===== src/rtl/axi4lite_pkg.sv =====
// Shared AXI4-Lite response codes and the initiator FSM state encoding.
package axi4lite_pkg;

   localparam logic [1:0] RESP_OKAY   = 2'b00;
   localparam logic [1:0] RESP_EXOKAY = 2'b01;
   localparam logic [1:0] RESP_SLVERR = 2'b10;
   localparam logic [1:0] RESP_DECERR = 2'b11;

   typedef enum logic [2:0] {
      ST_IDLE,
      ST_WR,
      ST_WR_RESP,
      ST_RD_ADDR,
      ST_RD_DATA,
      ST_RSP
   } axi4lite_mst_state_e;

endpackage


===== src/rtl/axi4lite_master_adapter_if.sv =====
// AXI4-Lite bus bundle; master drives AW/W/AR plus bready/rready, slave drives the rest.
interface axi4lite_master_adapter_if #(
   parameter int ADDR_WIDTH = 32,
   parameter int DATA_WIDTH = 32
);
   logic [ADDR_WIDTH-1:0]   awaddr;
   logic [2:0]              awprot;
   logic                    awvalid;
   logic                    awready;
   logic [DATA_WIDTH-1:0]   wdata;
   logic [DATA_WIDTH/8-1:0] wstrb;
   logic                    wvalid;
   logic                    wready;
   logic [1:0]              bresp;
   logic                    bvalid;
   logic                    bready;
   logic [ADDR_WIDTH-1:0]   araddr;
   logic [2:0]              arprot;
   logic                    arvalid;
   logic                    arready;
   logic [DATA_WIDTH-1:0]   rdata;
   logic [1:0]              rresp;
   logic                    rvalid;
   logic                    rready;

   modport master (
      output awaddr, awprot, awvalid, wdata, wstrb, wvalid, bready,
      output araddr, arprot, arvalid, rready,
      input  awready, wready, bresp, bvalid, arready, rdata, rresp, rvalid
   );

   modport slave (
      input  awaddr, awprot, awvalid, wdata, wstrb, wvalid, bready,
      input  araddr, arprot, arvalid, rready,
      output awready, wready, bresp, bvalid, arready, rdata, rresp, rvalid
   );
endinterface


===== src/rtl/axi4lite_master_adapter.sv =====
// Single-outstanding AXI4-Lite initiator: valid/ready command in, one AXI read or write, response out.
// Latency: AXI valids one cycle after command accept; response one cycle after B/R handshake.
module axi4lite_master_adapter
   import axi4lite_pkg::*;
#(
   parameter int         ADDR_WIDTH = 32,
   parameter int         DATA_WIDTH = 32,
   parameter int         LAT_WIDTH  = 8,
   parameter logic [2:0] AXI_PROT   = 3'b000
) (
   input  logic                    aclk,
   input  logic                    areset,
   input  logic                    cmd_valid,
   output logic                    cmd_ready,
   input  logic                    cmd_we,
   input  logic [ADDR_WIDTH-1:0]   cmd_addr,
   input  logic [DATA_WIDTH-1:0]   cmd_wdata,
   input  logic [DATA_WIDTH/8-1:0] cmd_wstrb,
   output logic                    rsp_valid,
   input  logic                    rsp_ready,
   output logic                    rsp_we,
   output logic [DATA_WIDTH-1:0]   rsp_rdata,
   output logic [1:0]              rsp_resp,
   output logic [LAT_WIDTH-1:0]    rsp_lat,
   output logic                    busy,
   axi4lite_master_adapter_if.master m_axi
);

   axi4lite_mst_state_e     state_q;
   logic [ADDR_WIDTH-1:0]   addr_q;
   logic [DATA_WIDTH-1:0]   wdata_q;
   logic [DATA_WIDTH/8-1:0] wstrb_q;
   logic                    awvalid_q, wvalid_q, arvalid_q, bready_q, rready_q;
   logic                    aw_done_q, w_done_q;
   logic [LAT_WIDTH-1:0]    lat_q;
   logic                    rsp_valid_q, rsp_we_q;
   logic [DATA_WIDTH-1:0]   rsp_rdata_q;
   logic [1:0]              rsp_resp_q;
   logic [LAT_WIDTH-1:0]    rsp_lat_q;

   logic                    aw_hs, w_hs;
   logic [LAT_WIDTH-1:0]    lat_inc;

   assign aw_hs   = awvalid_q && m_axi.awready;
   assign w_hs    = wvalid_q && m_axi.wready;
   assign lat_inc = (lat_q == '1) ? lat_q : lat_q + LAT_WIDTH'(1);

   always_ff @(posedge aclk or posedge areset) begin
      if (areset) begin
         state_q     <= ST_IDLE;
         addr_q      <= '0;
         wdata_q     <= '0;
         wstrb_q     <= '0;
         awvalid_q   <= 1'b0;
         wvalid_q    <= 1'b0;
         arvalid_q   <= 1'b0;
         bready_q    <= 1'b0;
         rready_q    <= 1'b0;
         aw_done_q   <= 1'b0;
         w_done_q    <= 1'b0;
         lat_q       <= '0;
         rsp_valid_q <= 1'b0;
         rsp_we_q    <= 1'b0;
         rsp_rdata_q <= '0;
         rsp_resp_q  <= '0;
         rsp_lat_q   <= '0;
      end else begin
         case (state_q)
            ST_IDLE: begin
               if (cmd_valid) begin
                  addr_q  <= cmd_addr;
                  wdata_q <= cmd_wdata;
                  wstrb_q <= cmd_wstrb;
                  // The first valid cycle is already counted, so a zero-wait access reports 2.
                  lat_q   <= LAT_WIDTH'(1);
                  if (cmd_we) begin
                     awvalid_q <= 1'b1;
                     wvalid_q  <= 1'b1;
                     aw_done_q <= 1'b0;
                     w_done_q  <= 1'b0;
                     state_q   <= ST_WR;
                  end else begin
                     arvalid_q <= 1'b1;
                     state_q   <= ST_RD_ADDR;
                  end
               end
            end
            ST_WR: begin
               lat_q <= lat_inc;
               if (aw_hs) begin
                  awvalid_q <= 1'b0;
                  aw_done_q <= 1'b1;
               end
               if (w_hs) begin
                  wvalid_q <= 1'b0;
                  w_done_q <= 1'b1;
               end
               if ((aw_done_q || aw_hs) && (w_done_q || w_hs)) begin
                  bready_q <= 1'b1;
                  state_q  <= ST_WR_RESP;
               end
            end
            ST_WR_RESP: begin
               if (m_axi.bvalid) begin
                  bready_q    <= 1'b0;
                  rsp_valid_q <= 1'b1;
                  rsp_we_q    <= 1'b1;
                  rsp_rdata_q <= '0;
                  rsp_resp_q  <= m_axi.bresp;
                  rsp_lat_q   <= lat_q;
                  state_q     <= ST_RSP;
               end else begin
                  lat_q <= lat_inc;
               end
            end
            ST_RD_ADDR: begin
               lat_q <= lat_inc;
               if (m_axi.arready) begin
                  arvalid_q <= 1'b0;
                  rready_q  <= 1'b1;
                  state_q   <= ST_RD_DATA;
               end
            end
            ST_RD_DATA: begin
               if (m_axi.rvalid) begin
                  rready_q    <= 1'b0;
                  rsp_valid_q <= 1'b1;
                  rsp_we_q    <= 1'b0;
                  rsp_rdata_q <= m_axi.rdata;
                  rsp_resp_q  <= m_axi.rresp;
                  rsp_lat_q   <= lat_q;
                  state_q     <= ST_RSP;
               end else begin
                  lat_q <= lat_inc;
               end
            end
            ST_RSP: begin
               if (rsp_ready) begin
                  rsp_valid_q <= 1'b0;
                  state_q     <= ST_IDLE;
               end
            end
            default: state_q <= ST_IDLE;
         endcase
      end
   end

   assign cmd_ready     = (state_q == ST_IDLE) && !areset;
   assign busy          = (state_q != ST_IDLE);
   assign rsp_valid     = rsp_valid_q;
   assign rsp_we        = rsp_we_q;
   assign rsp_rdata     = rsp_rdata_q;
   assign rsp_resp      = rsp_resp_q;
   assign rsp_lat       = rsp_lat_q;

   assign m_axi.awaddr  = addr_q;
   assign m_axi.awprot  = AXI_PROT;
   assign m_axi.awvalid = awvalid_q;
   assign m_axi.wdata   = wdata_q;
   assign m_axi.wstrb   = wstrb_q;
   assign m_axi.wvalid  = wvalid_q;
   assign m_axi.bready  = bready_q;
   assign m_axi.araddr  = addr_q;
   assign m_axi.arprot  = AXI_PROT;
   assign m_axi.arvalid = arvalid_q;
   assign m_axi.rready  = rready_q;

endmodule


===== src/flat_wrapper.sv =====
// flat-port wrapper written by rule: the top's interface ports become plain ports
module axi4lite_master_adapter_flat import axi4lite_pkg::*;
#(
   parameter int         ADDR_WIDTH = 32,
   parameter int         DATA_WIDTH = 32,
   parameter int         LAT_WIDTH  = 8,
   parameter logic [2:0] AXI_PROT   = 3'b000
)
  (aclk, areset, cmd_valid, cmd_ready, cmd_we, cmd_addr, cmd_wdata, cmd_wstrb, rsp_valid, rsp_ready, rsp_we, rsp_rdata, rsp_resp, rsp_lat, busy, m_axi_awaddr, m_axi_awprot, m_axi_awvalid, m_axi_wdata, m_axi_wstrb, m_axi_wvalid, m_axi_bready, m_axi_araddr, m_axi_arprot, m_axi_arvalid, m_axi_rready, m_axi_awready, m_axi_wready, m_axi_bresp, m_axi_bvalid, m_axi_arready, m_axi_rdata, m_axi_rresp, m_axi_rvalid);
  axi4lite_master_adapter_if #(.ADDR_WIDTH(ADDR_WIDTH), .DATA_WIDTH(DATA_WIDTH)) m_axi_i ();
  input  logic aclk;
  input  logic areset;
  input  logic cmd_valid;
  output logic cmd_ready;
  input  logic cmd_we;
  input  logic [ADDR_WIDTH-1:0] cmd_addr;
  input  logic [DATA_WIDTH-1:0] cmd_wdata;
  input  logic [DATA_WIDTH/8-1:0] cmd_wstrb;
  output logic rsp_valid;
  input  logic rsp_ready;
  output logic rsp_we;
  output logic [DATA_WIDTH-1:0] rsp_rdata;
  output logic [1:0] rsp_resp;
  output logic [LAT_WIDTH-1:0] rsp_lat;
  output logic busy;
  output wire logic [$bits(m_axi_i.awaddr)-1:0] m_axi_awaddr;
  output wire logic [$bits(m_axi_i.awprot)-1:0] m_axi_awprot;
  output wire logic [$bits(m_axi_i.awvalid)-1:0] m_axi_awvalid;
  output wire logic [$bits(m_axi_i.wdata)-1:0] m_axi_wdata;
  output wire logic [$bits(m_axi_i.wstrb)-1:0] m_axi_wstrb;
  output wire logic [$bits(m_axi_i.wvalid)-1:0] m_axi_wvalid;
  output wire logic [$bits(m_axi_i.bready)-1:0] m_axi_bready;
  output wire logic [$bits(m_axi_i.araddr)-1:0] m_axi_araddr;
  output wire logic [$bits(m_axi_i.arprot)-1:0] m_axi_arprot;
  output wire logic [$bits(m_axi_i.arvalid)-1:0] m_axi_arvalid;
  output wire logic [$bits(m_axi_i.rready)-1:0] m_axi_rready;
  input wire logic [$bits(m_axi_i.awready)-1:0] m_axi_awready;
  input wire logic [$bits(m_axi_i.wready)-1:0] m_axi_wready;
  input wire logic [$bits(m_axi_i.bresp)-1:0] m_axi_bresp;
  input wire logic [$bits(m_axi_i.bvalid)-1:0] m_axi_bvalid;
  input wire logic [$bits(m_axi_i.arready)-1:0] m_axi_arready;
  input wire logic [$bits(m_axi_i.rdata)-1:0] m_axi_rdata;
  input wire logic [$bits(m_axi_i.rresp)-1:0] m_axi_rresp;
  input wire logic [$bits(m_axi_i.rvalid)-1:0] m_axi_rvalid;
  assign m_axi_awaddr = m_axi_i.awaddr;
  assign m_axi_awprot = m_axi_i.awprot;
  assign m_axi_awvalid = m_axi_i.awvalid;
  assign m_axi_wdata = m_axi_i.wdata;
  assign m_axi_wstrb = m_axi_i.wstrb;
  assign m_axi_wvalid = m_axi_i.wvalid;
  assign m_axi_bready = m_axi_i.bready;
  assign m_axi_araddr = m_axi_i.araddr;
  assign m_axi_arprot = m_axi_i.arprot;
  assign m_axi_arvalid = m_axi_i.arvalid;
  assign m_axi_rready = m_axi_i.rready;
  assign m_axi_i.awready = m_axi_awready;
  assign m_axi_i.wready = m_axi_wready;
  assign m_axi_i.bresp = m_axi_bresp;
  assign m_axi_i.bvalid = m_axi_bvalid;
  assign m_axi_i.arready = m_axi_arready;
  assign m_axi_i.rdata = m_axi_rdata;
  assign m_axi_i.rresp = m_axi_rresp;
  assign m_axi_i.rvalid = m_axi_rvalid;
  axi4lite_master_adapter #(.ADDR_WIDTH(ADDR_WIDTH), .DATA_WIDTH(DATA_WIDTH), .LAT_WIDTH(LAT_WIDTH), .AXI_PROT(AXI_PROT)) u_core (.aclk(aclk), .areset(areset), .cmd_valid(cmd_valid), .cmd_ready(cmd_ready), .cmd_we(cmd_we), .cmd_addr(cmd_addr), .cmd_wdata(cmd_wdata), .cmd_wstrb(cmd_wstrb), .rsp_valid(rsp_valid), .rsp_ready(rsp_ready), .rsp_we(rsp_we), .rsp_rdata(rsp_rdata), .rsp_resp(rsp_resp), .rsp_lat(rsp_lat), .busy(busy), .m_axi(m_axi_i));
endmodule

===== config.mk =====
export PLATFORM = asap7
export DESIGN_NAME = axi4lite_master_adapter_flat
export DESIGN_NICKNAME = d
export VERILOG_FILES = /design/src/rtl/axi4lite_pkg.sv /design/src/rtl/axi4lite_master_adapter_if.sv /design/src/rtl/axi4lite_master_adapter.sv /design/src/flat_wrapper.sv
export SDC_FILE = /design/constraint.sdc
export NUM_CORES = 1
export LEC_CHECK = 0
export BUFFER_PORTS_ARGS = -buffer_cell BUFx2_ASAP7_75t_R
export CORE_ASPECT_RATIO = 1.4
export CORE_MARGIN = 1
export CORE_UTILIZATION = 28
export CORNER = BC
export CTS_BUF_LIST = BUFx4_ASAP7_75t_R BUFx8_ASAP7_75t_R
export CTS_CLUSTER_SIZE = 40
export DETAILED_ROUTE_END_ITERATION = 12
export PLACE_DENSITY = 0.55
export SETUP_SLACK_MARGIN = 10.0
export SLEW_MARGIN = 20
export SYNTH_ARGS = -nofsm -noshare
export SYNTH_HDL_FRONTEND = slang
export SYNTH_SLANG_ARGS = --single-unit

===== constraint.sdc =====
# times in ps, capacitances in fF
create_clock -name aclk -period 1070 [get_ports aclk]
set_input_delay 321 -clock aclk [delete_from_list [all_inputs] [get_ports aclk]]
set_output_delay 321 -clock aclk [all_outputs]
set_load 1 [all_outputs]

Word-level counts from Yosys, hierarchy flattened
Index checks and enable logic that the tools add are counted.
{"block": "word_totals", "register_bits": 130, "output_inout_bits": 157, "in_bits": 114, "elab_cells": 112}
{"block": "classes", "mux": 49, "n_reduce_logical": 27, "n_eq_ne": 18, "n_addsub": 1}
{"op": "two-way mux 32 bit", "count": 2}
{"op": "one-hot mux 32 bit (2 select lines)", "count": 1}
{"op": "two-way mux 8 bit", "count": 6}
{"op": "one-hot mux 8 bit (4 select lines)", "count": 1}
{"op": "AND reduction 4 bit", "count": 5}
{"op": "two-way mux 1 bit", "count": 18}
{"op": "two-way mux 3 bit", "count": 6}
{"op": "inequality test 2 bit, second input constant", "count": 9}
{"op": "one-hot mux 3 bit (6 select lines)", "count": 1}
{"op": "one-hot mux 1 bit (2 select lines)", "count": 8}
{"op": "one-hot mux 8 bit (2 select lines)", "count": 1}
{"op": "nonzero test 2 bit", "count": 5}
{"op": "AND reduction 3 bit", "count": 3}
{"op": "adder 8 x 1 -> 8 bit, second input constant", "count": 1}
{"op": "== test 8 bit, second input constant", "count": 1}
{"op": "== test 3 x 2 -> 1 bit, second input constant", "count": 2}
{"op": "== test 3 bit, second input constant", "count": 2}
{"op": "two-way mux 2 bit", "count": 3}
{"op": "inequality test 2 x 1 -> 1 bit, second input constant", "count": 3}
{"op": "AND reduction 6 bit", "count": 1}
{"op": "nonzero test 3 bit", "count": 2}
{"op": "logical AND 1 bit", "count": 4}
{"op": "one-hot mux 2 bit (2 select lines)", "count": 1}
{"op": "nonzero test 4 bit", "count": 1}
{"op": "7 further kinds", "count": 8}

Longest topological paths before layout
Gate-level depths: netlist of run 1.
{"block": "logic_depth", "word_depth": 5, "depth_mapped": 8, "ltp_nobuf": 5}

Least setup slack after synthesis of run 1
OpenSTA, ideal clock, no wires.
{"block": "synth_path", "kind": "input to output", "start": "input areset", "end": "output cmd_ready", "t_arrival_ps": 641.6, "path_buffers": 0, "path_stages": 2, "setup_slack_ps": 107.4, "cell_sequence": "INVx1 -> AND2x2"}
{"block": "synth_between", "elab_chain_cells": 2}
{"item": "start, declared", "line_no": "flat_wrapper.sv:12", "rtl": "input logic areset;"}
{"item": "logical NOT 1 bit (no source line)"}
{"item": "logical AND 1 bit", "line_no": "axi4lite_master_adapter.sv:148", "rtl": "assign cmd_ready = (state_q == ST_IDLE) && !areset;"}
{"item": "end, declared", "line_no": "flat_wrapper.sv:14", "rtl": "output logic cmd_ready;"}
Every way passes these cells.

Worst setup path after layout of run 1
Same ends and word-level chain as after synthesis.

==> results.py, run 1 <==
metrics = {
    "timing": {
        "fin_setup_tns_ps": 0,
        "worst_slew_pin_slew_ps": 248,
        "setup_viol": 0,
        "fin_crit_sh_pct": 69.7,
        "fin_crit_ps": 745,
        "rsz0062_at_grt": "no",
        "relSlewSlack_pct": 22.4,
        "fmax_mhz": 1340,
        "slew_violations": 0,
        "hold_violations": 0,
        "fin_skew_ps": 3.76,
    },
    "logic_synthesis": {
        "async_flop_share_pct": 100,
        "yosysTopAreaCellShare_pct": 54.0,
        "synthFlopType": "DFFASRHQNx1",
        "ys_seq_area_share_pct": 54.0,
        "syn_area_per_cell_um2": 0.139,
        "synth_area_leader_cell": "DFFASRHQNx1",
        "yosys_warnings": 1,
        "synthCells": 654,
        "yosys-top-cells-area": "DFFASRHQNx1 54%, OA21x2 11%, NAND2x1 7.9%, INVx1 6.3%, BUFx2 4.6%",
        "ys_top_cells_by_count": "131 x INVx1, 130 x DFFASRHQNx1, 96 x OA21x2",
        "netlist_area_um2": 91.2,
        "synth.distinct_cells": 31,
        "ys_ff_latch": 130,
        "synth_most_common_cell": "INVx1",
    },
    "route": {
        "first_iter_violations": 171,
        "ant_nets": 0,
        "vias": 6710,
        "wl_per_cell_um": 1.84,
        "drt-pass1-iter-count": 4,
        "via_per_inst": 5.73,
        "routed_wl_um": 2160,
        "drc_errors": 0,
    },
    "global_routing": {
        "grt_remaining_overflow": 0,
        "grt_pass1_vias": 6260,
        "grt_usage_pct": 6.50,
        "grt_max_degree": 69,
        "grt_pass1_wl_um": 3310,
    },
    "critical_path": {
        "start_kind": "primary input",
        "max_stage_delay_ps": 37,
        "critPathTopFamily": "buffers and inverters",
        "cp.buffers_inverters": 3,
        "critPathKind": "in -> out",
        "endpoint_kind": "primary output",
        "cp_common_cell": "BUFx2",
        "worstPathRequired_ps": 749,
        "crit_chain": "BUFx2, INVx3, AND2x2, BUFx2",
        "worstPathArrival_ps": 424,
        "critical_path.max_fanout": 67,
        "slowest_stage": "AND2x2",
    },
    "placed_design": {
        "portBuffers": 264,
        "gp_congestion": 0.528,
        "dpl.hpwl_um": 1580,
        "placed_cell_area_um2": 116,
    },
    "outcome": {
        "status": "complete, no violations",
    },
    "finish": {
        "drive_gt1_share_pct": 40.3,
        "design_area_um2": 120,
        "nets": 1117,
        "syn2layout_area_growth_pct": 31.7,
        "diodes": 0,
    },
    "floorplan": {
        "die_x_um": 17.3,
        "die_h_um": 23.4,
        "die_area_um2": 403,
        "ios": 271,
        "rows": 78,
        "fp.coreArea_um2": 321,
        "start_util_pct": 28.4,
    },
    "power_and_ir_drop": {
        "leakage_nw": 56.8,
        "power-per-cell-area_nw_per_um2": 8520,
        "peakVddDrop_mv": 1.90,
    },
    "cts": {
        "cts_tree": "done",
        "cts_setup_buffers": 0,
        "cts-root-buf": "BUFx4",
        "htree_levels": 4,
        "cts.sinks": 130,
        "cts_buffers": 17,
        "ctsHoldBuffers": 0,
        "insertion_delay_ps": 58,
        "cts_resized": 0,
        "clk_pin_slew_worst_paths_ps": 13,
        "clockBufferDepth": 2,
    },
    "job": {
        "max_cap_violations": 0,
    },
    "hold_path": {
        "worstHoldPathType": "reg -> reg",
    },
}
## flip-flops by register name, indices dropped and copies added (netlist names), 2 cells and up
| signal | flops |
|---|---|
| u_core.m_axi.wdata | 32 |
| u_core.state_q | 3 |
| u_core.m_axi.araddr | 32 |
| u_core.rsp_rdata | 32 |
| u_core.rsp_resp | 2 |
| u_core.m_axi.wstrb | 4 |
| u_core.lat_q | 8 |
| u_core.rsp_lat | 8 |
## final cells by class
class                      count  area, um2
clock buffer                  20       3.43
clock inverter                12      0.991
fill                        1659        201
inverter                     132       5.83
multi-input combinational    319       30.6
sequential                   130       49.3
tap                          156       4.55
tie                          136       5.95
timing repair buffer         267       19.5
## cell usage in the layout, fill, tap and decap left out, drive strengths merged, types with 10 or more instances in the layout
master       n
AND3        38
AO21        47
BUF        287
DFFASRHQN  130
INV        144
NAND2       83
NOR2        10
OA21        96
OR3         11
TIEHI      130
## cell families (layout without fill, tap and decap cells)
family	Yosys count	in the layout	share of synthesized area, %
buf+inv	203	431	12.3
compound gates	160	160	18.0
simple gates	159	159	15.6
flops	130	130	54.0
other cells	2	136	0.0959
## final timing paths
check | from | to | slack, ps | cells after the start
worst max-delay path | areset | cmd_ready | 325 | 4
worst min-delay path | u_core.m_axi.bready | u_core.m_axi.bready | 40 | 1
worst max register to register | u_core.state_q[2] | u_core.rsp_lat[5] | 708 | 4
worst min register to register | u_core.m_axi.bready | u_core.m_axi.bready | 40 | 1
max in group asynchronous | areset | u_core.m_axi.wdata[21] | 648 | 3
min in group asynchronous | areset | u_core.m_axi.wdata[7] | 282 | 2
## layer usage
metal  GRT usage (%)  vias to the layer above  wire length (um)
M6                 0                        0                 0
M2              14.4                     3613               861
M5              2.75                        0               109
M7                 0                        -                 0
M3              11.4                      413               930
M4              3.87                      109               254
M1                 -                     2575                 -
## power breakdown
part / internal [mW] / leakage [nW] / total, mW / switching (mW)
logic: 0.268 / 37.9 / 0.499 / 0.232
clock network: 0.0893 / 3.69 / 0.167 / 0.0775
registers: 0.299 / 15.3 / 0.358 / 0.0589
## metrics by stage
stage | hold WS (ps) | utilization [%] | total power, mW | worst slack, ps | cells
after floorplan | 38.2 | - | 0.748 | 107 | 788
after global placement | 40.2 | 36.1 | 0.862 | 314 | 1140
after detailed placement | 40.2 | 36.1 | 0.865 | 314 | 1140
after CTS | 40.5 | 37.5 | 1.03 | 314 | 1172
after global routing | 42.4 | 37.5 | 1.07 | 313 | 1172
final | 39.8 | 37.5 | 1.02 | 325 | 1172
Note: power is estimated with default switching activity, not from simulation.
==> run 2: changes to the inputs <==
ABC_AREA = 1   (was not set)
PLACE_DENSITY = 0.54   (was 0.55)
clock period = 730 ps   (was 1070 ps; I/O delays follow)
==> run 2 against run 1 <==
  * Area after synthesis rose by 1.2%
  * Setup slack worse by 79 ps
  * Critical path type unchanged
  * Sequential power increased by 31%
  * First-iteration DRC count decreased by 42%
  * Cell area rose by 1.1%
  * Largest power group unchanged
==> results.py, run 2 <==
metrics = {
    "outcome": {
        "status": "complete, no violations",
    },
    "logic_synthesis": {
        "async_flop_share_pct": 100,
        "synth_area_leader_cell": "DFFASRHQNx1",
        "ys_seq_area_share_pct": 53.4,
        "synth_most_common_cell": "INVx1",
        "synthCells": 657,
        "yosysTopAreaCellShare_pct": 53.4,
        "netlist_area_um2": 92.3,
        "synth.distinct_cells": 29,
        "syn_area_per_cell_um2": 0.140,
        "ys_top_cells_by_count": "141 x INVx1, 130 x DFFASRHQNx1, 83 x AO21x1",
        "yosys_warnings": 1,
        "synthFlopType": "DFFASRHQNx1",
        "yosys-top-cells-area": "DFFASRHQNx1 53%, AO21x1 7.9%, INVx1 6.7%, AND3x1 6.6%, BUFx2 5.1%",
        "ys_ff_latch": 130,
    },
    "power_and_ir_drop": {
        "clkPwrFrac_pct": 17.9,
        "leakage_nw": 52.1,
        "peakVddDrop_mv": 2.13,
        "pwr-share-seq_pct": 34.3,
        "switchingPower_mw": 0.515,
        "p_sw_share_pct": 37.8,
        "power-per-cell-area_nw_per_um2": 11200,
        "p_int_mw": 0.848,
        "combPwrFrac_pct": 47.7,
    },
    "timing": {
        "fin_skew_ps": 3.13,
        "fin_setup_tns_ps": 0,
        "fmax_mhz": 2070,
        "fin_crit_ps": 484,
        "rsz0062_at_grt": "no",
        "finalWorstSetupSlack_ps": 246,
        "worst_slew_pin_slew_ps": 224,
        "hold_violations": 0,
        "fin_crit_sh_pct": 66.3,
        "relSlewSlack_pct": 29.9,
        "slew_violations": 0,
        "setup_viol": 0,
    },
    "route": {
        "drc_errors": 0,
        "vias": 6836,
        "wl_m4_um": 178,
        "via_per_inst": 5.81,
        "wl_m3_um": 1070,
        "drt-pass1-iter-count": 3,
        "wl_per_cell_um": 1.98,
        "first_iter_violations": 99,
        "routed_wl_um": 2330,
        "wl_m2_um": 862,
        "ant_nets": 0,
    },
    "global_routing": {
        "grt_remaining_overflow": 0,
        "grt_usage_pct": 6.86,
        "grt_pass1_wl_um": 3510,
        "grt_pass1_vias": 6505,
        "grt_max_degree": 131,
    },
    "floorplan": {
        "die_h_um": 23.5,
        "rows": 79,
        "ios": 271,
        "die_area_um2": 407,
        "fp.coreArea_um2": 326,
        "die_x_um": 17.3,
        "start_util_pct": 28.3,
    },
    "critical_path": {
        "critical_path.max_fanout": 2,
        "endpoint_kind": "primary output",
        "r2r-start": "u_core.state_q[2]",
        "reg2reg_to": "u_core.lat_q[0]",
        "start_kind": "primary input",
        "worstPathRequired_ps": 511,
        "reg2reg_setup_slack_ps": 434,
        "rr_worst_depth": 9,
        "critPathKind": "in -> out",
        "worstPathArrival_ps": 265,
    },
    "placed_design": {
        "portBuffers": 264,
        "dpl.hpwl_um": 1640,
        "placed_cell_area_um2": 117,
        "dpl_worst_slack_ps": 246,
        "gp_congestion": 0.538,
    },
    "finish": {
        "final_common_cell": "BUFx2",
        "nets": 1120,
        "diodes": 0,
        "design_area_um2": 121,
        "drive_gt1_share_pct": 32.4,
        "syn2layout_area_growth_pct": 31.6,
        "layout_common_cells": "264 x BUFx2, 140 x INVx1, 130 x DFFASRHQNx1, 130 x TIEHIx1, 83 x AO21x1",
    },
    "cts": {
        "htree_levels": 4,
        "insertion_delay_ps": 49,
        "cts_resized": 0,
        "clockBufferDepth": 2,
        "cts_buffers": 17,
        "ctsHoldBuffers": 0,
        "cts-root-buf": "BUFx8",
        "cts.sinks": 130,
        "clk_pin_slew_worst_paths_ps": 12,
        "cts_setup_buffers": 0,
        "cts_tree": "done",
    },
    "hold_path": {
        "min_to": "u_core.rsp_valid",
        "worstHoldPathType": "reg -> reg",
        "hold_start": "u_core.rsp_valid",
        "min_path_cells": 1,
    },
    "job": {
        "max_cap_violations": 0,
    },
}
## run 2: changes by cell type after synthesis, sizes merged, moves of 16 or more
cell   delta
AO22     +32
OA21     -91
INV      +16
AND3     +32
NAND2    -58
NOR2     +20
OAI21    +18
AO21     +36
## run 2: critical path, stage by stage
cell and delay [ps]:
BUFx2 13, INVx3 6, AND2x2 14, BUFx2 13
## run 2: layout make-up
type	count	area, um2
Tie cell	136	5.95
Multi-Input combinational cell	305	30.7
Sequential cell	130	49.3
Fill cell	1663	204
Timing Repair Buffer	268	19.9
Inverter	148	6.62
Clock buffer	22	3.70
Tap cell	158	4.61
Clock inverter	9	0.685
## run 2: power groups by stage
stage / registers (mW) / clock network, mW / logic [mW]
after global routing: 0.474 / 0.259 / 0.689
after CTS: 0.470 / 0.250 / 0.659
after floorplan: 0.463 / 0 / 0.495
after global placement: 0.474 / 0 / 0.653
final: 0.468 / 0.244 / 0.651
after detailed placement: 0.475 / 0 / 0.656
## run 2: cells by family after synthesis
logic type	after synthesis	share of synthesized area [%]
buffers and inverters	220	13.2
other	2	0.0948
AO/OA/AOI/OAI	155	17.5
flip-flops	130	53.4
XOR/XNOR	1	0.174
AND/OR/NAND/NOR	149	15.7
## run 2: routing by layer
| layer | share of wire, % | GRT usage, % | vias to the layer above |
|---|---|---|---|
| M4 | 7.7 | 2.58 | 183 |
| M2 | 37 | 13.8 | 3665 |
| M3 | 46 | 13.1 | 392 |
| M7 | 0 | 0 | - |
| M5 | 9.1 | 4.51 | 0 |
| M1 | - | - | 2596 |
| M6 | 0 | 0 | 0 |
## run 2: worst max-delay path by stage
stage            from        end  slack [ps]
6_report       areset  cmd_ready         246
5_1_grt        areset  cmd_ready         244
4_1_cts        areset  cmd_ready         245
3_5_place_dp   areset  cmd_ready         246
3_3_place_gp   areset  cmd_ready         245
2_1_floorplan  areset  cmd_ready         115
## run 2: per-stage QoR
stage	cells	util (%)	total power [mW]	hold slack [ps]
6_report	1176	37.3	1.36	39.5
2_1_floorplan	791	-	0.958	37.0
3_5_place_dp	1144	35.8	1.13	38.9
3_3_place_gp	1144	35.8	1.13	38.3
4_1_cts	1175	37.2	1.38	39.8
5_1_grt	1176	37.3	1.42	40.5
==> run 3: changes to the inputs <==
PLACE_DENSITY = 0.56   (was 0.54)
clock period = 436 ps   (was 730 ps; I/O delays follow)
==> run 3 against run 2 <==
  * Total power increased by 66%
  * Sequential share of layout area increased by 0.11 points
  * Setup slack got worse by 180 ps
  * Final cell count about the same
  * Non-clock buffer count increased by 1
  * Global-route usage about the same
  * Clock skew increased by 0.12 ps
  * Sequential power increased by 68%
  * Die area unchanged
==> results.py, run 3 (synthesis results as in run 2) <==
metrics = {
    "cts": {
        "cts-root-buf": "BUFx8",
        "cts_setup_buffers": 0,
        "insertion_delay_ps": 48,
        "cts_resized": 0,
        "cts_buffers": 17,
        "htree_levels": 4,
        "cts_tree": "done",
        "clk_pin_slew_worst_paths_ps": 12,
        "cts.sinks": 130,
        "ctsHoldBuffers": 0,
        "clockBufferDepth": 2,
    },
    "timing": {
        "worst_slew_pin_slew_ps": 188,
        "fin_crit_ps": 373,
        "hold_slack_ps": 39.6,
        "fmax_mhz": 2680,
        "fin_crit_sh_pct": 85.7,
        "fin_skew_ps": 3.25,
        "relSlewSlack_pct": 41.3,
        "hold_violations": 0,
        "slew_violations": 0,
        "fin_setup_tns_ps": 0,
        "setup_viol": 0,
        "rsz0062_at_grt": "no",
    },
    "critical_path": {
        "worstPathArrival_ps": 243,
        "worstPathRequired_ps": 305,
        "slowest_stage": "DFFASRHQNx1",
        "rr_worst_depth": 9,
        "r2r-start": "u_core.state_q[2]",
        "reg2reg_to": "u_core.lat_q[0]",
        "crit_chain": "INVx2, NOR2x2, AND2x2, BUFx2",
        "start_kind": "flip-flop",
        "endpoint_kind": "primary output",
        "critPathKind": "reg -> out",
        "max_stage_delay_ps": 71,
        "critical_path.max_fanout": 26,
        "cp.buffers_inverters": 2,
        "critPathTopFamily": "flip-flops",
        "reg2reg_setup_slack_ps": 100,
    },
    "power_and_ir_drop": {
        "p_sw_share_pct": 38.6,
        "total_power_mw": 2.27,
        "p_int_mw": 1.39,
        "clkPwrFrac_pct": 17.4,
        "switchingPower_mw": 0.874,
        "power-per-cell-area_nw_per_um2": 18700,
        "combPwrFrac_pct": 48.0,
        "leakage_nw": 51.9,
        "peakVddDrop_mv": 3.42,
        "pwr-share-seq_pct": 34.6,
    },
    "floorplan": {
        "die_x_um": 17.3,
        "rows": 79,
        "die_h_um": 23.5,
        "die_area_um2": 407,
        "fp.coreArea_um2": 326,
        "ios": 271,
        "start_util_pct": 28.3,
    },
    "global_routing": {
        "grt_usage_pct": 6.84,
        "grt_max_degree": 65,
        "grt_pass1_vias": 6392,
        "grt_remaining_overflow": 0,
        "grt_pass1_wl_um": 3490,
    },
    "hold_path": {
        "hold_start": "u_core.m_axi.bready",
        "min_to": "u_core.m_axi.bready",
        "min_path_cells": 1,
        "worstHoldPathType": "reg -> reg",
    },
    "route": {
        "drc_errors": 0,
        "routed_wl_um": 2330,
        "wl_per_cell_um": 1.98,
        "first_iter_violations": 96,
        "drt-pass1-iter-count": 3,
        "ant_nets": 0,
        "vias": 6977,
        "via_per_inst": 5.93,
    },
    "outcome": {
        "status": "complete, no violations",
    },
    "finish": {
        "syn2layout_area_growth_pct": 31.3,
        "n_fill_cell": 1666,
        "diodes": 0,
        "drive_gt1_share_pct": 32.5,
        "layout_common_cells": "264 x BUFx2, 140 x INVx1, 130 x DFFASRHQNx1, 130 x TIEHIx1, 83 x AO21x1",
        "design_area_um2": 121,
        "final_common_cell": "BUFx2",
        "nets": 1121,
    },
    "placed_design": {
        "portBuffers": 264,
        "placed_cell_area_um2": 117,
        "dpl.hpwl_um": 1690,
        "gp_congestion": 0.552,
    },
    "job": {
        "max_cap_violations": 0,
    },
}
-- run 3: worst max path at each step --
stage                                  from   endpoint  slack, ps  depth (start not counted)
after floorplan                      areset  cmd_ready         47                          2
after global placement               areset  cmd_ready         95                          4
after detailed placement             areset  cmd_ready         97                          4
after CTS                 u_core.state_q[2]  cmd_ready         62                          4
after global routing      u_core.state_q[1]  cmd_ready         49                          4
final                     u_core.state_q[2]  cmd_ready         63                          4
-- run 3: power groups by stage --
stage / sequential, mW / combinational (mW) / clock [mW]
floorplan: 0.774 / 0.829 / 0
finish: 0.784 / 1.09 / 0.395
global route: 0.793 / 1.15 / 0.421
global placement: 0.794 / 1.09 / 0
CTS: 0.785 / 1.10 / 0.405
detailed placement: 0.795 / 1.09 / 0
-- run 3: area by class of cell --
cell class                      instances  area (um2)  area share (%)
Multi-Input combinational cell        305        30.7            25.4
Tie cell                              136        5.95            4.91
Sequential cell                       130        49.3            40.7
Clock buffer                           18        3.15            2.60
Timing Repair Buffer                  269        19.7            16.3
Clock inverter                         13        1.06           0.878
Tap cell                              158        4.61            3.80
Inverter                              148        6.62            5.46
-- run 3: through the flow --
step | util [%] | std cells | setup slack, ps
finish | 37.2 | 1177 | 62.5
global placement | 35.9 | 1146 | 95.1
CTS | 37.2 | 1177 | 61.7
floorplan | - | 791 | 47.2
global route | 37.2 | 1177 | 49.4
detailed placement | 35.9 | 1146 | 96.7
-- run 3: metal layers --
metal	wire length [um]	GRT usage, %	share of wire, %	vias up
M7	0	0	0	-
M6	0	0	0	0
M5	228	4.77	9.8	2
M4	201	2.24	8.6	193
M3	1060	12.6	45	460
M2	838	14.5	36	3724
M1	-	-	-	2598
